$ cat src/rtl/mem_stage_lsu_if.sv
// Memory-side bus of the MEM stage: data-RAM port plus the IO request/ack port.
//   master : the load/store unit (drives dm_en/dm_we/dm_addr/dm_wdata and
//            io_req/io_we/io_addr/io_wdata/io_be; receives dm_rdata, io_rdata, io_ack)
//   slave  : the memory / IO fabric (mirror image)
interface mem_stage_lsu_if #(
   parameter int unsigned DM_AW = 12
) ();
   logic             dm_en;
   logic [3:0]       dm_we;
   logic [DM_AW-1:0] dm_addr;
   logic [31:0]      dm_wdata;
   logic [31:0]      dm_rdata;
   logic             io_req;
   logic             io_we;
   logic [29:0]      io_addr;
   logic [31:0]      io_wdata;
   logic [3:0]       io_be;
   logic [31:0]      io_rdata;
   logic             io_ack;

   modport master (
      output dm_en, dm_we, dm_addr, dm_wdata,
      input  dm_rdata,
      output io_req, io_we, io_addr, io_wdata, io_be,
      input  io_rdata, io_ack
   );

   modport slave (
      input  dm_en, dm_we, dm_addr, dm_wdata,
      output dm_rdata,
      input  io_req, io_we, io_addr, io_wdata, io_be,
      output io_rdata, io_ack
   );
endinterface

$ cat src/rtl/mem_stage_lsu.sv
// MEM pipeline stage load/store unit.
// Accepts one op per cycle from EX, routes memory ops to the data RAM
// (addresses below DM_LIMIT) or the IO port, and produces registered WB results.
// Ports:
//   clk, rst           : rising-edge clock, synchronous active-high reset
//   ex_*               : op from EX (held stable while mem_stall=1), flush kills it
//   mem_stall          : back-pressure to EX
//   mem                : data-RAM and IO bus (master side)
//   wb_*               : registered writeback result, wb_exc flags misalignment/IO timeout
module mem_stage_lsu #(
   parameter logic [31:0] DM_LIMIT   = 32'h0000_3000,
   parameter int unsigned DM_AW      = 12,
   parameter int unsigned IO_TIMEOUT = 16
) (
   input  logic           clk,
   input  logic           rst,
   input  logic           ex_valid,
   input  logic           ex_memRead,
   input  logic           ex_memWrite,
   input  logic [1:0]     ex_size,
   input  logic           ex_signed,
   input  logic [31:0]    ex_addr,
   input  logic [31:0]    ex_wdata,
   input  logic [4:0]     ex_rw,
   input  logic           ex_regWrite,
   input  logic           flush,
   output logic           mem_stall,
   mem_stage_lsu_if.master mem,
   output logic           wb_valid,
   output logic           wb_regWrite,
   output logic [4:0]     wb_rw,
   output logic [31:0]    wb_data,
   output logic           wb_exc
);

   localparam int unsigned CW = $clog2(IO_TIMEOUT + 1);

   typedef enum logic [1:0] {IDLE, DM_RD, IO_WAIT} state_t;

   state_t        state;
   logic [CW-1:0] cnt;

   // op captured at accept, used once EX may have moved on
   logic [31:0] op_addr;
   logic [31:0] op_wdata;
   logic [1:0]  op_size;
   logic        op_signed;
   logic        op_write;
   logic [4:0]  op_rw;
   logic        op_regwrite;

   logic        is_mem, misaligned, accept, go_mem, in_dm, acc_dm, acc_io;
   logic        io_active, io_timeout;
   logic [31:0] cur_addr, cur_wdata;
   logic [1:0]  cur_size;
   logic        cur_signed, cur_write, cur_regwrite;
   logic [4:0]  cur_rw;

   function automatic logic [3:0] byte_en(input logic [1:0] size, input logic [1:0] off);
      case (size)
         2'b00:   byte_en = 4'b0001 << off;
         2'b01:   byte_en = 4'b0011 << off;
         default: byte_en = 4'b1111;
      endcase
   endfunction

   function automatic logic [31:0] load_extract(input logic [31:0] raw, input logic [1:0] size,
                                                input logic [1:0] off, input logic sgn);
      logic [31:0] sh;
      sh = raw >> {off, 3'b000};
      case (size)
         2'b00:   load_extract = {{24{sgn & sh[7]}}, sh[7:0]};
         2'b01:   load_extract = {{16{sgn & sh[15]}}, sh[15:0]};
         default: load_extract = raw;
      endcase
   endfunction

   always_comb begin
      is_mem     = ex_memRead | ex_memWrite;
      misaligned = is_mem && ((ex_size == 2'b01 && ex_addr[0]) ||
                              (ex_size == 2'b10 && ex_addr[1:0] != 2'b00) ||
                              (ex_size == 2'b11));
      accept     = (state == IDLE) && ex_valid && !flush;
      go_mem     = accept && is_mem && !misaligned;
      in_dm      = ex_addr < DM_LIMIT;
      acc_dm     = go_mem && in_dm;
      acc_io     = go_mem && !in_dm;

      // in IDLE the live EX op is used, afterwards the captured copy
      if (state == IDLE) begin
         cur_addr     = ex_addr;
         cur_wdata    = ex_wdata;
         cur_size     = ex_size;
         cur_signed   = ex_signed;
         cur_write    = ex_memWrite;
         cur_rw       = ex_rw;
         cur_regwrite = ex_regWrite;
      end else begin
         cur_addr     = op_addr;
         cur_wdata    = op_wdata;
         cur_size     = op_size;
         cur_signed   = op_signed;
         cur_write    = op_write;
         cur_rw       = op_rw;
         cur_regwrite = op_regwrite;
      end

      io_active  = !flush && (acc_io || state == IO_WAIT);
      // cnt holds the ack-less io_req cycles already elapsed; this is the last allowed one
      io_timeout = io_active && !mem.io_ack && (cnt == CW'(IO_TIMEOUT - 1));

      mem.dm_en    = acc_dm;
      mem.dm_we    = (acc_dm && ex_memWrite) ? byte_en(ex_size, ex_addr[1:0]) : '0;
      mem.dm_addr  = ex_addr[DM_AW+1:2];
      mem.dm_wdata = ex_wdata << {ex_addr[1:0], 3'b000};

      mem.io_req   = io_active;
      mem.io_we    = cur_write;
      mem.io_addr  = cur_addr[31:2];
      mem.io_wdata = cur_wdata << {cur_addr[1:0], 3'b000};
      mem.io_be    = byte_en(cur_size, cur_addr[1:0]);

      mem_stall = (acc_dm && !ex_memWrite) || (io_active && !mem.io_ack && !io_timeout);
   end

   always_ff @(posedge clk) begin
      if (rst) begin
         state       <= IDLE;
         cnt         <= '0;
         wb_valid    <= 1'b0;
         wb_regWrite <= 1'b0;
         wb_exc      <= 1'b0;
         wb_rw       <= '0;
         wb_data     <= '0;
      end else begin
         wb_valid    <= 1'b0;
         wb_regWrite <= 1'b0;
         wb_exc      <= 1'b0;

         if (accept) begin
            op_addr     <= ex_addr;
            op_wdata    <= ex_wdata;
            op_size     <= ex_size;
            op_signed   <= ex_signed;
            op_write    <= ex_memWrite;
            op_rw       <= ex_rw;
            op_regwrite <= ex_regWrite;
         end

         if (flush) begin
            state <= IDLE;
            cnt   <= '0;
         end else if (io_active) begin
            // covers both the accept cycle and IO_WAIT; ack beats timeout
            if (mem.io_ack) begin
               wb_valid    <= 1'b1;
               wb_rw       <= cur_rw;
               wb_regWrite <= cur_regwrite;
               wb_data     <= cur_write ? cur_addr
                                        : load_extract(mem.io_rdata, cur_size, cur_addr[1:0], cur_signed);
               state       <= IDLE;
               cnt         <= '0;
            end else if (io_timeout) begin
               wb_valid <= 1'b1;
               wb_exc   <= 1'b1;
               wb_rw    <= cur_rw;
               wb_data  <= cur_addr;
               state    <= IDLE;
               cnt      <= '0;
            end else begin
               state <= IO_WAIT;
               cnt   <= cnt + 1'b1;
            end
         end else if (state == DM_RD) begin
            wb_valid    <= 1'b1;
            wb_rw       <= op_rw;
            wb_regWrite <= op_regwrite;
            wb_data     <= load_extract(mem.dm_rdata, op_size, op_addr[1:0], op_signed);
            state       <= IDLE;
         end else if (accept) begin
            if (go_mem && !ex_memWrite) begin
               state <= DM_RD;
            end else begin
               // non-memory op, DM store or misaligned op completes next cycle
               wb_valid    <= 1'b1;
               wb_rw       <= ex_rw;
               wb_data     <= ex_addr;
               wb_exc      <= misaligned;
               wb_regWrite <= ex_regWrite & ~misaligned;
            end
         end
      end
   end

endmodule

$ cat src/flat_wrapper.sv
// flat-port wrapper written by rule: the top's interface ports become plain ports
module mem_stage_lsu_flat 
#(
   parameter logic [31:0] DM_LIMIT   = 32'h0000_3000,
   parameter int unsigned DM_AW      = 12,
   parameter int unsigned IO_TIMEOUT = 16
)
  (clk, rst, ex_valid, ex_memRead, ex_memWrite, ex_size, ex_signed, ex_addr, ex_wdata, ex_rw, ex_regWrite, flush, mem_stall, wb_valid, wb_regWrite, wb_rw, wb_data, wb_exc, mem_dm_en, mem_dm_we, mem_dm_addr, mem_dm_wdata, mem_dm_rdata, mem_io_req, mem_io_we, mem_io_addr, mem_io_wdata, mem_io_be, mem_io_rdata, mem_io_ack);
  mem_stage_lsu_if #(.DM_AW(DM_AW)) mem_i ();
  input  logic clk;
  input  logic rst;
  input  logic ex_valid;
  input  logic ex_memRead;
  input  logic ex_memWrite;
  input  logic [1:0] ex_size;
  input  logic ex_signed;
  input  logic [31:0] ex_addr;
  input  logic [31:0] ex_wdata;
  input  logic [4:0] ex_rw;
  input  logic ex_regWrite;
  input  logic flush;
  output logic mem_stall;
  output logic wb_valid;
  output logic wb_regWrite;
  output logic [4:0] wb_rw;
  output logic [31:0] wb_data;
  output logic wb_exc;
  output wire logic [$bits(mem_i.dm_en)-1:0] mem_dm_en;
  output wire logic [$bits(mem_i.dm_we)-1:0] mem_dm_we;
  output wire logic [$bits(mem_i.dm_addr)-1:0] mem_dm_addr;
  output wire logic [$bits(mem_i.dm_wdata)-1:0] mem_dm_wdata;
  input wire logic [$bits(mem_i.dm_rdata)-1:0] mem_dm_rdata;
  output wire logic [$bits(mem_i.io_req)-1:0] mem_io_req;
  output wire logic [$bits(mem_i.io_we)-1:0] mem_io_we;
  output wire logic [$bits(mem_i.io_addr)-1:0] mem_io_addr;
  output wire logic [$bits(mem_i.io_wdata)-1:0] mem_io_wdata;
  output wire logic [$bits(mem_i.io_be)-1:0] mem_io_be;
  input wire logic [$bits(mem_i.io_rdata)-1:0] mem_io_rdata;
  input wire logic [$bits(mem_i.io_ack)-1:0] mem_io_ack;
  assign mem_dm_en = mem_i.dm_en;
  assign mem_dm_we = mem_i.dm_we;
  assign mem_dm_addr = mem_i.dm_addr;
  assign mem_dm_wdata = mem_i.dm_wdata;
  assign mem_i.dm_rdata = mem_dm_rdata;
  assign mem_io_req = mem_i.io_req;
  assign mem_io_we = mem_i.io_we;
  assign mem_io_addr = mem_i.io_addr;
  assign mem_io_wdata = mem_i.io_wdata;
  assign mem_io_be = mem_i.io_be;
  assign mem_i.io_rdata = mem_io_rdata;
  assign mem_i.io_ack = mem_io_ack;
  mem_stage_lsu #(.DM_LIMIT(DM_LIMIT), .DM_AW(DM_AW), .IO_TIMEOUT(IO_TIMEOUT)) u_core (.clk(clk), .rst(rst), .ex_valid(ex_valid), .ex_memRead(ex_memRead), .ex_memWrite(ex_memWrite), .ex_size(ex_size), .ex_signed(ex_signed), .ex_addr(ex_addr), .ex_wdata(ex_wdata), .ex_rw(ex_rw), .ex_regWrite(ex_regWrite), .flush(flush), .mem_stall(mem_stall), .mem(mem_i), .wb_valid(wb_valid), .wb_regWrite(wb_regWrite), .wb_rw(wb_rw), .wb_data(wb_data), .wb_exc(wb_exc));
endmodule
$ cat config.mk
export PLATFORM = asap7
export DESIGN_NAME = mem_stage_lsu_flat
export DESIGN_NICKNAME = d
export VERILOG_FILES = /design/src/rtl/mem_stage_lsu_if.sv /design/src/rtl/mem_stage_lsu.sv /design/src/flat_wrapper.sv
export SDC_FILE = /design/constraint.sdc
export NUM_CORES = 1
export LEC_CHECK = 0
export ABC_CLOCK_PERIOD_IN_PS = 646
export BUFFER_PORTS_ARGS = -buffer_cell BUFx2_ASAP7_75t_R
export CAP_MARGIN = 20
export CORE_ASPECT_RATIO = 1.1
export CORE_MARGIN = 2
export CORE_UTILIZATION = 45
export CORNER = BC
export CTS_CLUSTER_DIAMETER = 25
export DETAILED_ROUTE_END_ITERATION = 8
export GPL_ROUTABILITY_DRIVEN = 0
export GPL_TIMING_DRIVEN = 0
export PLACE_DENSITY = 0.78
export SLEW_MARGIN = 20
export SYNTH_ARGS = -nofsm -noshare
export SYNTH_HDL_FRONTEND = slang
export SYNTH_SLANG_ARGS = --single-unit
$ cat constraint.sdc
# times in ps, capacitances in fF
create_clock -name clk -period 646 [get_ports clk]
set_input_delay 32.3 -clock clk [delete_from_list [all_inputs] [get_ports clk]]
set_output_delay 32.3 -clock clk [all_outputs]
set_load 2 [all_outputs]
# ---- Word level (Yosys, flattened, before mapping)
# Index checks and enable logic that the tools add are counted.
# Widths: inputs -> output; s select.
dict set report totals {
  reg_bits 121
  inputBits 144
  output_inout_bits 158
  word_cells 129
}
dict set report op_classes {
  add_sub_neg 1
  order_cmp 1
  eq_ne 10
  n_shift 8
  muxes 49
  bitwise 9
  n_reduce_logical 37
}
# cell count
set op_table {}
lappend op_table {{$mux 32} 9}
lappend op_table {{$pmux 32 s2} 2}
lappend op_table {{$shl 32x5->32} 2}
lappend op_table {{$shr 32x5->16} 2}
lappend op_table {{$mux 5} 9}
lappend op_table {{$lt 32x14->1 const B} 1}
lappend op_table {{$mux 1} 19}
lappend op_table {{$logic_and 1x1->1} 16}
lappend op_table {{$pmux 4 s2} 2}
lappend op_table {{$mux 2} 7}
lappend op_table {{$eq 2x1->1 const B} 4}
lappend op_table {{$logic_not 2->1} 4}
lappend op_table {{$shl 1x2->4 const A} 2}
lappend op_table {{$shl 2x2->4 const A} 2}
lappend op_table {{$eq 2x2->1 const B} 3}
lappend op_table {{$logic_not 1->1} 6}
lappend op_table {{$reduce_bool 3->1} 2}
lappend op_table {{$add 5x1->5 const B} 1}
lappend op_table {{$and 1x1->1} 5}
lappend op_table {{$eq 5x4->1 const B} 1}
lappend op_table {{$logic_or 1x1->1} 4}
lappend op_table {{$mux 4} 1}
lappend op_table {{$reduce_and 2->1} 2}
lappend op_table {{$reduce_and 4->1} 1}
lappend op_table {{other kinds (6)} 8}

# ---- Depth between registers and ports, before layout
# Gate-level depths: netlist of run 1.
dict set report depth {
  ltp_word 15
  mapped_depth 11
  mapped_depth_nobuf 8
}

# ---- Least setup slack after synthesis of run 1
# Ideal clock, no wire load.
dict set report synth_path {
  kind {register to output}
  from {reg u_core.state[0]}
  to {out mem_io_wdata[28]}
  t_arrival_ps 224.2
  required_time_ps 613.7
  slack_ps 389.5
  path_stages_with_launch 11
  path_buffers 5
  path_cell_list {DFFHQNx1 -> BUFx4f -> BUFx6f -> AND2x4 -> BUFx3 -> BUFx2 -> BUFx2 -> NOR2x1 -> AO21x1 -> OA21x2 -> AO21x1}
}
dict set report synth_via {
  elab_chain_cells 3
  word_cells_on_any_way 4
  cone_classes {1 x shift; 2 x mux; 1 x reduce/logical}
}
# element line_no
set synth_rtl {}
lappend synth_rtl {{start, declared} mem_stage_lsu.sv:40} ;# state_t state;
lappend synth_rtl {{start signal, assigned} mem_stage_lsu.sv:128} ;# state <= IDLE;
lappend synth_rtl {{start signal, assigned} mem_stage_lsu.sv:151} ;# state <= IDLE;
lappend synth_rtl {{start signal, assigned} mem_stage_lsu.sv:161} ;# state <= IDLE;
lappend synth_rtl {{$logic_not 2->1 (*)} mem_stage_lsu.sv:90} ;# if (state == IDLE) begin
lappend synth_rtl {{$mux 32} mem_stage_lsu.sv:90}
lappend synth_rtl {{$shl 32x5->32 (*)} mem_stage_lsu.sv:120} ;# mem.io_wdata = cur_wdata << {cur_addr[1:0], 3'b000};
lappend synth_rtl {{end, declared} flat_wrapper.sv:36} ;# output wire logic [$bits(mem_i.io_wdata)-1:0] mem_io_wdata;
# Every way passes the cells marked *; elsewhere a longest branch is shown, timed or not.

# ---- Final worst setup path of run 1
dict set report layout_path {
  from {reg u_core.state[0]}
  to {out mem_io_wdata[14]}
}
# Same word-level chain as after synthesis.

==> impl_summary.log, run 1 <==
INFO  metric finalHoldViolations = 0
INFO  metric globalRoute.totalOverflow = 0
INFO  metric slew_viol_final = 0
INFO  metric synth_area_per_cell = roughly 0.11 sq um
INFO  metric power.density = ~6500 nW/um^2
INFO  metric hold_depth = 3
INFO  metric drv_cap = 0
INFO  metric drive_gt1_share = 50.9%
INFO  metric top_count_cell_post_synth = AO21x1_ASAP7_75t_R
INFO  metric peakVddDrop = about 0.0038 V
INFO  metric critical_path_arrival = between 300 and 400 ps
INFO  metric number_of_setup_buffers_added_after_cts = 0
INFO  metric tritoncts = built
INFO  metric cts_inserted_buffers = 17
INFO  metric n_antenna_cell = 0
INFO  metric tightestPinTransition = 70.5 ps
INFO  metric num-fill-cells = between 1.5k and 2k
INFO  metric layout-area-overhead-vs-synth = 29.9%
INFO  metric synthCells = approximately 1.2k
INFO  metric drtIter0Drc = 365
INFO  metric number_of_nets_still_failing_antenna_checks_after_routing = 0
INFO  metric run_status = finished clean
INFO  metric synth_top_cells_by_count = AO21x1_ASAP7_75t_R, NOR2x1_ASAP7_75t_R, DFFHQNx1_ASAP7_75t_R
INFO  metric cellLeakagePower = ~110 nW
INFO  metric whs_endpoint = u_core.op_addr[13]$_DFFE_PP_
INFO  metric cts_buffer_depth = 2
INFO  metric cts_sinks = between 100 and 150
INFO  metric core_region_area = 302 sq um
INFO  metric rrSetupSlack = approximately 370 ps
INFO  metric synthDistinctLibCells = 38
INFO  metric grt_max_degree = 17
INFO  metric vias_in_the_first_global_route = approximately 13k
INFO  metric required = roughly 600 ps
INFO  metric maxSlewHeadroom = between 70% and 80%
INFO  metric hold_path.class = input port to register
INFO  metric drt_pre_antenna_iters = 4
INFO  metric ys.flop_type = DFFHQNx1_ASAP7_75t_R
INFO  metric floorplan.rows = 67
INFO  metric timing.setup.tns = 0 ps
INFO  metric path_common_cell = BUFx2_ASAP7_75t_R
INFO  metric die-height = 22.4 um
INFO  metric p_total = 0.00118 W
INFO  metric final.min_clock_period = 371 ps
INFO  metric timing.critical_path.from_type = register
INFO  metric hold_buffers = around 130
INFO  metric routed_wirelength = around 5300 um
INFO  metric fin_nets = 1814
INFO  metric ios = approximately 300
INFO  metric vias_per_cell = roughly 7.9
INFO  metric post-route-period-util = a little under three fifths
INFO  metric wl_per_cell = 2.91 um
INFO  metric rsz0062_at_grt = false
INFO  metric floorplan.initialDensity = between 40% and 50%
INFO  metric via_count = 14.4k
INFO  metric slowest_stage = DFFHQNx1_ASAP7_75t_R
INFO  metric io_buffers = slightly below 300
INFO  metric synth.net_count = 1368
INFO  metric htree_levels = 4
INFO  metric ys_top_cells_by_area = DFFHQNx1_ASAP7_75t_R, AO21x1_ASAP7_75t_R, NOR2x1_ASAP7_75t_R
INFO  metric clkTransAtPathRegs = between 10 and 15 ps
INFO  metric worstSkewPairLatency = ~64 ps
INFO  metric detail_placement_hpwl = 4200 um
INFO  metric cts-resized-gates = 0
INFO  metric hold-worst-slack = between 1.5 and 2 ps
INFO  metric finalSetupViolations = 0
INFO  metric highest_fanout_seen_on_the_critical_path = 10
INFO  metric clock_tree_root_driver_cell = BUFx4_ASAP7_75t_R
INFO  metric worst_r2r_endpoint = u_core.wb_data[24]$_SDFFE_PP0P_
INFO  metric dieWidth = 20.8 um
INFO  metric timing.clock.skew = between 4 and 5 ps
INFO  metric critical_path.reg2reg.startpoint = u_core.state[1]$_SDFFE_PP0P_
INFO  metric grt_util_all_layers = a little over an eighth
INFO  metric synth-seq-area-share = about a quarter
INFO  metric postSynthRegisterBits = around 120
INFO  metric global_route_wire_length_before_repair = about 7600 um
INFO  metric die-area = between 400 and 500 sq um
INFO  metric max_stage_delay = between 30 and 40 ps
INFO  metric ff2ff_path_depth = 9
INFO  metric top_area_cell_type_share_of_the_netlist_area = between 20% and 30%
INFO  metric hold_start = ex_addr[13]
INFO  metric yosys_warnings = 1
INFO  metric synth_top_area_cell = DFFHQNx1_ASAP7_75t_R
INFO  metric endpoint_kind_of_the_worst_setup_timing_path = output pin
INFO  metric max_clock_freq = between 2 and 3 GHz
INFO  metric drt_drc_violations_left = 0
INFO  metric worstSetupPathType = register to output pin
INFO  metric mappedNetlistArea = between 100 and 150 sq um
INFO  metric crit_path_cell_trace = BUFx4f -> BUFx6f -> AND2x4 -> BUFx3 -> BUFx2 -> BUFx2 -> AO21x1 -> NAND2x1 -> OA21x2 -> AND2x2 -> BUFx2
INFO  metric synth_async_sr_flop_share = 0%
## cells by family after synthesis
logic type | synth area share (%)
flops | 25.4
buf+inv | 9.35
simple gates | 27.0
compound gates | 38.3
## routing by layer
metal / up-vias / global-route usage (%) / routed length, um
M5: 4 / 4.95 / 339
M1: 5194 / - / -
M6: 2 / 0.131 / 5
M7: - / 0.144 / 7
M2: 7400 / 25.9 / 1570
M4: 264 / 6.45 / 931
M3: 1509 / 26.2 / 2440
## worst max-delay path: cells and delay by family (launching register included)
kind / cells / cell delay (ps)
AND/OR/NAND/NOR: 3 / 44
buffers and inverters: 6 / 139
flip-flops: 1 / 36
AO/OA/AOI/OAI: 2 / 44
## layout make-up
cell class	count	area [sq um]	share of cell area [%]
Buffer	117	9.40	5.21
Timing Repair Buffer	427	31.1	17.2
Multi-Input combinational cell	904	90.8	50.3
Sequential cell	121	35.3	19.5
Clock inverter	4	0.350	0.194
Clock buffer	28	6.20	3.43
Tap cell	134	3.91	2.16
Inverter	82	3.60	1.99
## where the power goes
group          internal [W]  switching [W]
registers          0.000344      0.0000319
logic              0.000204       0.000193
clock network      0.000275       0.000136
## sequential cells by signal, summed over array words and instances (netlist names)
| register | flops |
|---|---|
| u_core.cnt | 5 |
| u_core.op_addr | 32 |
| u_core.op_regwrite | 1 |
| u_core.op_rw | 5 |
| u_core.op_signed | 1 |
| u_core.op_size | 2 |
| u_core.op_wdata | 32 |
| u_core.op_write | 1 |
| u_core.state | 2 |
| u_core.wb_data | 32 |
| u_core.wb_exc | 1 |
| u_core.wb_regWrite | 1 |
| u_core.wb_rw | 5 |
| u_core.wb_valid | 1 |
## cells in the final DEF (no fill, tap or decap), types with 3 or more instances in the layout
master,netlist,routed
BUFx2_ASAP7_75t_R,93,522
BUFx4f_ASAP7_75t_R,6,8
AO221x1_ASAP7_75t_R,28,28
OA21x2_ASAP7_75t_R,68,68
BUFx6f_ASAP7_75t_R,6,6
BUFx24_ASAP7_75t_R,0,4
OA211x2_ASAP7_75t_R,47,47
BUFx10_ASAP7_75t_R,0,16
OA31x2_ASAP7_75t_R,8,8
OR4x1_ASAP7_75t_R,7,7
AOI21x1_ASAP7_75t_R,15,15
OAI21x1_ASAP7_75t_R,5,5
OR3x1_ASAP7_75t_R,11,11
OR2x2_ASAP7_75t_R,34,34
AND2x4_ASAP7_75t_R,5,5
OA22x2_ASAP7_75t_R,22,22
AO222x2_ASAP7_75t_R,7,7
BUFx3_ASAP7_75t_R,12,12
AND2x2_ASAP7_75t_R,80,80
NOR2x1_ASAP7_75t_R,158,158
AO22x1_ASAP7_75t_R,30,30
AO21x1_ASAP7_75t_R,212,212
NAND2x1_ASAP7_75t_R,79,79
BUFx12_ASAP7_75t_R,0,3
AND3x1_ASAP7_75t_R,36,36
DFFHQNx1_ASAP7_75t_R,121,121
INVx1_ASAP7_75t_R,81,81
AO32x1_ASAP7_75t_R,34,34
## worst max path at each step
stage,startpoint,to,slack (ps),cells past startpoint
2_1_floorplan,u_core.state[0]$_SDFFE_PP0P_,mem_io_wdata[28],389,10
3_3_place_gp,u_core.state[0]$_SDFFE_PP0P_,mem_io_wdata[14],350,11
3_5_place_dp,u_core.state[0]$_SDFFE_PP0P_,mem_io_wdata[14],348,11
4_1_cts,u_core.state[0]$_SDFFE_PP0P_,mem_io_wdata[14],279,11
5_1_grt,u_core.state[0]$_SDFFE_PP0P_,mem_io_wdata[14],267,11
6_report,u_core.state[0]$_SDFFE_PP0P_,mem_io_wdata[14],275,11
## metrics by stage
stage                     utilization (%)  setup slack [ps]  instance area [sq um]  instances
final                                59.9               275                    181       1817
after global routing                 59.9               267                    181       1817
after CTS                            59.7               279                    180       1812
after detailed placement             54.5               348                    165       1654
after global placement               54.5               350                    165       1654
after floorplan                         -               389                    139       1224
Power figures use the tool's default switching activity.
==> run 2: changes to the inputs <==
--- a/config.mk
+++ b/config.mk
@@ -5,7 +5,7 @@
 export SDC_FILE = /design/constraint.sdc
 export NUM_CORES = 1
 export LEC_CHECK = 0
-export ABC_CLOCK_PERIOD_IN_PS = 646
+export ABC_CLOCK_PERIOD_IN_PS = 320
 export BUFFER_PORTS_ARGS = -buffer_cell BUFx2_ASAP7_75t_R
 export CAP_MARGIN = 20
 export CORE_ASPECT_RATIO = 1.1
@@ -16,7 +16,7 @@
 export DETAILED_ROUTE_END_ITERATION = 8
 export GPL_ROUTABILITY_DRIVEN = 0
 export GPL_TIMING_DRIVEN = 0
-export PLACE_DENSITY = 0.78
+export PLACE_DENSITY = 0.81
 export SLEW_MARGIN = 20
 export SYNTH_ARGS = -nofsm -noshare
 export SYNTH_HDL_FRONTEND = slang
==> constraint.sdc (replaced) <==
# times in ps, capacitances in fF
create_clock -name clk -period 320 [get_ports clk]
set_input_delay 16 -clock clk [delete_from_list [all_inputs] [get_ports clk]]
set_output_delay 16 -clock clk [all_outputs]
set_load 2 [all_outputs]
==> run 2 against run 1 <==
Final area is 4.2% higher. Combinational power is 120% higher. Total power is 100% higher. Non-clock buffer count is 104 higher. Die area stayed put. Clock-buffer cell count is 5 lower. Critical endpoint is now mem_io_wdata[26]. Largest cell class unchanged.
==> impl_summary.log, run 2 (synthesis gave the netlist of run 1 again) <==
INFO  metric run_status = finished clean
INFO  metric clkTransAtPathRegs = ~12 ps
INFO  metric cts_inserted_buffers = 17
INFO  metric path_common_cell = BUFx6f_ASAP7_75t_R
INFO  metric n_antenna_cell = 0
INFO  metric instance_count_on_the_critical_path = 10
INFO  metric design_area = roughly 190 sq um
INFO  metric num-fill-cells = between 1.5k and 2k
INFO  metric hold_path.class = input port to register
INFO  metric ios = about 300
INFO  metric floorplan.initialDensity = 46.1%
INFO  metric vias_in_the_first_global_route = between 10k and 15k
INFO  metric core_region_area = roughly 300 sq um
INFO  metric critical_path.reg2reg.startpoint = u_core.state[1]$_SDFFE_PP0P_
INFO  metric finalSetupViolations = 0
INFO  metric vias_per_cell = slightly below 8
INFO  metric critical_path_arrival = a little under 300 ps
INFO  metric dieWidth = just over 20 um
INFO  metric drtIter0Drc = about 420
INFO  metric globalRoute.totalOverflow = 0
INFO  metric max_clock_freq = 3.21 GHz
INFO  metric final.min_clock_period = between 300 and 400 ps
INFO  metric rrSetupSlack = about 43 ps
INFO  metric timing.critical_path.from_type = register
INFO  metric highest_fanout_seen_on_the_critical_path = 19
INFO  metric timing.critical_path.from = u_core.state[0]$_SDFFE_PP0P_
INFO  metric power.density = roughly 13000 nW/um^2
INFO  metric number_of_nets_still_failing_antenna_checks_after_routing = 0
INFO  metric die-area = ~470 sq um
INFO  metric tritoncts = built
INFO  metric wl_m4 = about 1000 um
INFO  metric p_total = 0.00240 W
INFO  metric critical_path.n_buffers_inverters = 5
INFO  metric maxSlewHeadroom = 77.9%
INFO  metric wl_m3 = about 2600 um
INFO  metric worst_r2r_endpoint = u_core.wb_data[10]$_SDFFE_PP0P_
INFO  metric cts_buffer_depth = 2
INFO  metric drt_pre_antenna_iters = 4
INFO  metric crit_family = buffers and inverters
INFO  metric drive_gt1_share = a little over half
INFO  metric layout-area-overhead-vs-synth = 35.4%
INFO  metric drv_cap = 0
INFO  metric max_stage_delay = 39 ps
INFO  metric crit_path_cell_trace = BUFx6f -> BUFx12f -> AND2x4 -> BUFx6f -> BUFx6f -> NOR2x1 -> AO21x1 -> OA21x2 -> AO21x1 -> BUFx2
INFO  metric post-route-period-util = a little over nine tenths
INFO  metric wl_m2 = 1570 um
INFO  metric ff2ff_path_depth = 10
INFO  metric grt_util_all_layers = ~13%
INFO  metric htree_levels = 4
INFO  metric endpoint_kind_of_the_worst_setup_timing_path = output pin
INFO  metric worstSetupPathType = register to output pin
INFO  metric floorplan.rows = 67
INFO  metric most-common-layout-cells = BUFx2_ASAP7_75t_R, AO21x1_ASAP7_75t_R, NOR2x1_ASAP7_75t_R
INFO  metric cts_sinks = around 120
INFO  metric postPlaceCellArea = around 160 sq um
INFO  metric wl_per_cell = between 2 and 3 um
INFO  metric drt_drc_violations_left = 0
INFO  metric finalHoldViolations = 0
INFO  metric cellLeakagePower = ~120 nW
INFO  metric via_count = around 15k
INFO  metric die-height = between 20 and 25 um
INFO  metric number_of_setup_buffers_added_after_cts = 0
INFO  metric mostFrequentLayoutCell = BUFx2_ASAP7_75t_R
INFO  metric detail_placement_hpwl = a little over 4000 um
INFO  metric largestRegisters = u_core.op_addr: 32 flops, u_core.op_wdata: 32 flops, u_core.wb_data: 32 flops
INFO  metric io_buffers = just under 300
INFO  metric required = just over 300 ps
INFO  metric slew_viol_final = 0
INFO  metric worstSkewPairLatency = 64 ps
INFO  metric clock_tree_root_driver_cell = BUFx4_ASAP7_75t_R
INFO  metric slowest_stage = DFFHQNx1_ASAP7_75t_R
INFO  metric global_route_wire_length_before_repair = 7840 um
INFO  metric grt_max_degree = 20
INFO  metric tightestPinTransition = about 70 ps
INFO  metric fin_nets = between 1.5k and 2k
INFO  metric timing.clock.skew = around 4.7 ps
INFO  metric setup.worst_path.end = mem_io_wdata[26]
INFO  metric peakVddDrop = around 0.008 V
INFO  metric routed_wirelength = ~5500 um
run 2: cell count changes in the layout (fill, tap and decap cells not counted), sizes merged:
cell / delta
BUF: +99
INV: +5
run 2: layout make-up:
| type | instances | area (sq um) | share of cell area [%] |
|---|---|---|---|
| Buffer | 114 | 9.68 | 5.14 |
| Clock buffer | 23 | 5.15 | 2.73 |
| Timing Repair Buffer | 534 | 38.9 | 20.7 |
| Multi-Input combinational cell | 904 | 90.9 | 48.3 |
| Clock inverter | 9 | 0.846 | 0.449 |
| Inverter | 82 | 3.60 | 1.91 |
| Sequential cell | 121 | 35.3 | 18.7 |
| Tap cell | 134 | 3.91 | 2.08 |
run 2: power by group:
group          internal (W)  leakage, nW  total, W  switching (W)
registers          0.000694         19.2  0.000759      0.0000645
clock network      0.000475         5.63  0.000760       0.000285
logic              0.000470         93.3  0.000881       0.000411
run 2: worst min path at each step:
| stage | startpoint | endpoint | slack, ps | depth (start not counted) |
|---|---|---|---|---|
| detailed placement | ex_rw[1] | u_core.op_rw[1]$_DFFE_PP_ | 33 | 2 |
| global route | ex_addr[25] | u_core.wb_data[25]$_SDFFE_PP0P_ | 0.01 | 4 |
| global placement | ex_rw[1] | u_core.op_rw[1]$_DFFE_PP_ | 33 | 2 |
| CTS | ex_addr[20] | u_core.wb_data[20]$_SDFFE_PP0P_ | 0.09 | 4 |
| floorplan | ex_wdata[10] | u_core.op_wdata[10]$_DFFE_PP_ | 20 | 1 |
| finish | ex_addr[18] | u_core.wb_data[18]$_SDFFE_PP0P_ | 0.3 | 4 |
run 2: through the flow:
stage | hold WS (ps) | util (%) | worst slack (ps) | setup TNS [ps] | cells
6_report | 0.326 | 62.4 | 8.09 | 0 | 1921
5_1_grt | 0.0128 | 62.4 | -1.99 | -4.66 | 1921
4_1_cts | 0.0887 | 62.1 | 0.581 | 0 | 1915
3_5_place_dp | 33.2 | 54.5 | 38.0 | 0 | 1654
3_3_place_gp | 33.1 | 54.5 | 39.6 | 0 | 1654
2_1_floorplan | 19.6 | - | 79.8 | 0 | 1224
run 2: repair_timing:
| action | 4_1_cts | 5_1_grt |
|---|---|---|
| endpoints found under the hold margin | 107 | 7 |
| setup endpoints to repair | 32 | 20 |
| hold buffers | 230 | 8 |
| gates resized for setup | 11 | 12 |
run 2: layer usage:
layer | track usage (%) | vias to the layer above
M7 | 0 | -
M6 | 0 | 2
M5 | 4.92 | 13
M4 | 6.44 | 297
M3 | 27.2 | 1666
M2 | 26.8 | 7604
M1 | - | 5402
run 2: worst min-delay path, stage by stage:
cell	delay, ps
BUFx2_ASAP7_75t_R	10
BUFx2_ASAP7_75t_R	15
OA22x2_ASAP7_75t_R	16
AO32x1_ASAP7_75t_R	18
==> run 3: changes to the inputs <==
--- a/config.mk
+++ b/config.mk
@@ -5,6 +5,7 @@
 export SDC_FILE = /design/constraint.sdc
 export NUM_CORES = 1
 export LEC_CHECK = 0
+export ABC_AREA = 1
 export ABC_CLOCK_PERIOD_IN_PS = 320
 export BUFFER_PORTS_ARGS = -buffer_cell BUFx2_ASAP7_75t_R
 export CAP_MARGIN = 20
@@ -16,7 +17,7 @@
 export DETAILED_ROUTE_END_ITERATION = 8
 export GPL_ROUTABILITY_DRIVEN = 0
 export GPL_TIMING_DRIVEN = 0
-export PLACE_DENSITY = 0.81
+export PLACE_DENSITY = 0.79
 export SLEW_MARGIN = 20
 export SYNTH_ARGS = -nofsm -noshare
 export SYNTH_HDL_FRONTEND = slang
==> run 3 against run 2 <==
Routed wire length is 9.6% higher. Flip-flop and latch count stayed put. Worst setup slack better by 1.4 ps. Via count rose by 11%. Final area up 14%.
==> impl_summary.log, run 3 <==
INFO  metric synth-seq-area-share = about a fifth
INFO  metric io_buffers = around 300
INFO  metric area.sequential = 35.3 sq um
INFO  metric drtIter0Drc = 318
INFO  metric cellLeakagePower = about 130 nW
INFO  metric via_count = approximately 17k
INFO  metric die-area = approximately 540 sq um
INFO  metric synth_xor_area_share = 0%
INFO  metric synthCells = around 1.6k
INFO  metric ios = roughly 300
INFO  metric critical_path.n_buffers_inverters = 6
INFO  metric max_stage_delay = ~35 ps
INFO  metric top_count_cell_post_synth = NOR2x1_ASAP7_75t_R
INFO  metric hold_start = ex_addr[5]
INFO  metric worst_r2r_endpoint = u_core.wb_data[8]$_SDFFE_PP0P_
INFO  metric clkTransAtPathRegs = 12 ps
INFO  metric whs_endpoint = u_core.op_addr[5]$_DFFE_PP_
INFO  metric global_route_wire_length_before_repair = roughly 8800 um
INFO  metric power.density = between 10000 and 15000 nW/um^2
INFO  metric max_clock_freq = approximately 3.2 GHz
INFO  metric drt_pre_antenna_iters = 4
INFO  metric hold-worst-slack = approximately 1 ps
INFO  metric cts_sinks = about 120
INFO  metric hold_path.class = input port to register
INFO  metric drv_cap = 0
INFO  metric synth_top_area_cell = DFFHQNx1_ASAP7_75t_R
INFO  metric peakVddDrop = between 0.004 and 0.005 V
INFO  metric synth.net_count = between 1.5k and 2k
INFO  metric wl_per_cell = around 2.6 um
INFO  metric wl_m4 = ~1000 um
INFO  metric top_area_cell_type_share_of_the_netlist_area = a little over a fifth
INFO  metric timing.critical_path.from_type = register
INFO  metric tritoncts = built
INFO  metric globalRoute.totalOverflow = 0
INFO  metric drive_gt1_share = between 30% and 40%
INFO  metric drt_drc_violations_left = 0
INFO  metric grt_max_degree = 20
INFO  metric finalSetupViolations = 0
INFO  metric grt_util_all_layers = about an eighth
INFO  metric yosys_warnings = 1
INFO  metric critical_path_arrival = 295 ps
INFO  metric cts_buffer_depth = 2
INFO  metric critical_path.reg2reg.startpoint = u_core.state[0]$_SDFFE_PP0P_
INFO  metric vias_per_cell = 7.36
INFO  metric multiInputGateArea = 114 sq um
INFO  metric most-common-layout-cells = BUFx2_ASAP7_75t_R, NOR2x1_ASAP7_75t_R, NAND2x1_ASAP7_75t_R
INFO  metric post-route-period-util = a little over nine tenths
INFO  metric synth_compound_area_share = around 37%
INFO  metric cts_inserted_buffers = 17
INFO  metric die-height = ~24 um
INFO  metric ff2ff_path_depth = 11
INFO  metric floorplan.rows = 74
INFO  metric dieWidth = between 20 and 25 um
INFO  metric hold_depth = 5
INFO  metric tightestPinTransition = 78.7 ps
INFO  metric final.min_clock_period = between 300 and 400 ps
INFO  metric slew_viol_final = 0
INFO  metric wl_m3 = roughly 2800 um
INFO  metric layout-area-overhead-vs-synth = 28.2%
INFO  metric mostFrequentLayoutCell = BUFx2_ASAP7_75t_R
INFO  metric worstSetupPathType = register to output pin
INFO  metric synth_top_cells_by_count = NOR2x1_ASAP7_75t_R, NAND2x1_ASAP7_75t_R, AO21x1_ASAP7_75t_R
INFO  metric endpoint_kind_of_the_worst_setup_timing_path = output pin
INFO  metric finalHoldViolations = 0
INFO  metric synth_async_sr_flop_share = 0%
INFO  metric slowest_stage = DFFHQNx1_ASAP7_75t_R
INFO  metric number_of_nets_still_failing_antenna_checks_after_routing = 0
INFO  metric rrSetupSlack = ~30 ps
INFO  metric synth_adder_area_share = 0%
INFO  metric fin_nets = 2240
INFO  metric postSynthRegisterBits = around 120
INFO  metric timing.clock.skew = between 3 and 4 ps
INFO  metric crit_family = buffers and inverters
INFO  metric highest_fanout_seen_on_the_critical_path = 10
INFO  metric combinational_family_with_the_most_area_after_synthesis = compound AO/OA/AOI/OAI gates
INFO  metric routed_wirelength = 5980 um
INFO  metric crit_path_cell_trace = BUFx3 -> BUFx4f -> NAND3x2 -> NAND2x2 -> BUFx3 -> BUFx4f -> NAND2x1 -> OA21x2 -> INVx1 -> AO221x1 -> BUFx2
INFO  metric core_region_area = about 370 sq um
INFO  metric post_synth_and_or_nand_nor_area_fraction = 30.7%
INFO  metric ys.flop_type = DFFHQNx1_ASAP7_75t_R
INFO  metric synthDistinctLibCells = 32
INFO  metric htree_levels = 4
INFO  metric floorplan.initialDensity = between 40% and 50%
INFO  metric run_status = finished clean
INFO  metric num-fill-cells = ~1.9k
INFO  metric maxSlewHeadroom = about three quarters
INFO  metric vias_in_the_first_global_route = 15.3k
INFO  metric largestRegisters = u_core.op_addr: 32 flops, u_core.op_wdata: 32 flops, u_core.wb_data: 32 flops
INFO  metric timing.critical_path.from = u_core.state[1]$_SDFFE_PP0P_
INFO  metric n_antenna_cell = 0
INFO  metric ys_top_cells_by_area = DFFHQNx1_ASAP7_75t_R, NOR2x1_ASAP7_75t_R, NAND2x1_ASAP7_75t_R
INFO  metric mappedNetlistArea = around 170 sq um
INFO  metric wl_m2 = roughly 1900 um
INFO  metric clock_tree_root_driver_cell = BUFx4_ASAP7_75t_R
INFO  metric layout.core_utilization = between 50% and 60%
INFO  metric synth_area_per_cell = 0.106 sq um
INFO  metric required = 304 ps
INFO  metric p_total = 0.00244 W
INFO  metric detail_placement_hpwl = ~4800 um
INFO  metric worstSkewPairLatency = approximately 63 ps
## run 3: worst max path at each step
stage                                           end  slack, ps  cells after the start
global route                       mem_io_wdata[31]      -0.03                     11
floorplan           u_core.wb_data[22]$_SDFFE_PP0P_         62                     12
finish                             mem_io_wdata[24]          9                     11
global placement                   mem_io_wdata[31]         29                     10
CTS                                mem_io_wdata[31]          2                      9
detailed placement                 mem_io_wdata[31]         28                     10
## run 3: cells by family after synthesis
kind of cell    Yosys count
flops                   121
simple gates            565
compound gates          576
buf+inv                 327
## run 3: what timing repair did
action                                  CTS  global route
endpoints found under the setup margin   30            16
gates resized for setup                  10            11
hold buffers                            178             0
pin swaps                                 6             2
cloned                                    0             0
setup buffers                            11             9
endpoints found under the hold margin   113             0
## run 3: layout make-up
class                      count  share of cell area [%]
clock buffer                  28                    2.79
tap                          148                    2.01
clock inverter                 4                   0.183
buffer                       124                    4.71
multi-input combinational   1141                    52.9
sequential                   121                    16.4
inverter                     198                    4.08
timing repair buffer         493                    16.9
## run 3: power by group
| part | switching (W) | total, W | leakage, nW | internal (W) |
|---|---|---|---|---|
| combinational | 0.000523 | 0.000914 | 104 | 0.000391 |
| sequential | 0.0000398 | 0.000721 | 18.9 | 0.000681 |
| clock | 0.000267 | 0.000802 | 6.06 | 0.000535 |
## run 3: worst reg2reg max path: stages, from the launching register on
cell	delay [ps]
DFFHQNx1_ASAP7_75t_R	46
BUFx6f_ASAP7_75t_R	22
AOI21x1_ASAP7_75t_R	14
AO21x1_ASAP7_75t_R	22
BUFx3_ASAP7_75t_R	33
AOI21x1_ASAP7_75t_R	25
INVx1_ASAP7_75t_R	16
AOI21x1_ASAP7_75t_R	37
NOR3x1_ASAP7_75t_R	29
OAI21x1_ASAP7_75t_R	15
NAND2x1_ASAP7_75t_R	9
AOI21x1_ASAP7_75t_R	10
## run 3: routing by layer
metal | share of wire (%) | track usage, % | up-vias
M1 | - | - | 6177
M2 | 31 | 25.8 | 8600
M3 | 46 | 25.4 | 1602
M4 | 17 | 7.17 | 234
M5 | 4.9 | 4.18 | 2
M6 | 0 | 0 | 0
M7 | 0 | 0 | -
## run 3: per-stage QoR
step / area, sq um / setup slack [ps] / instances / setup TNS, ps
finish: 215 / 9.48 / 2257 / 0
global route: 215 / -0.0293 / 2257 / -0.0293
CTS: 214 / 2.08 / 2248 / 0
detailed placement: 194 / 28.1 / 2032 / 0
global placement: 194 / 28.7 / 2032 / 0
floorplan: 168 / 62.4 / 1589 / 0
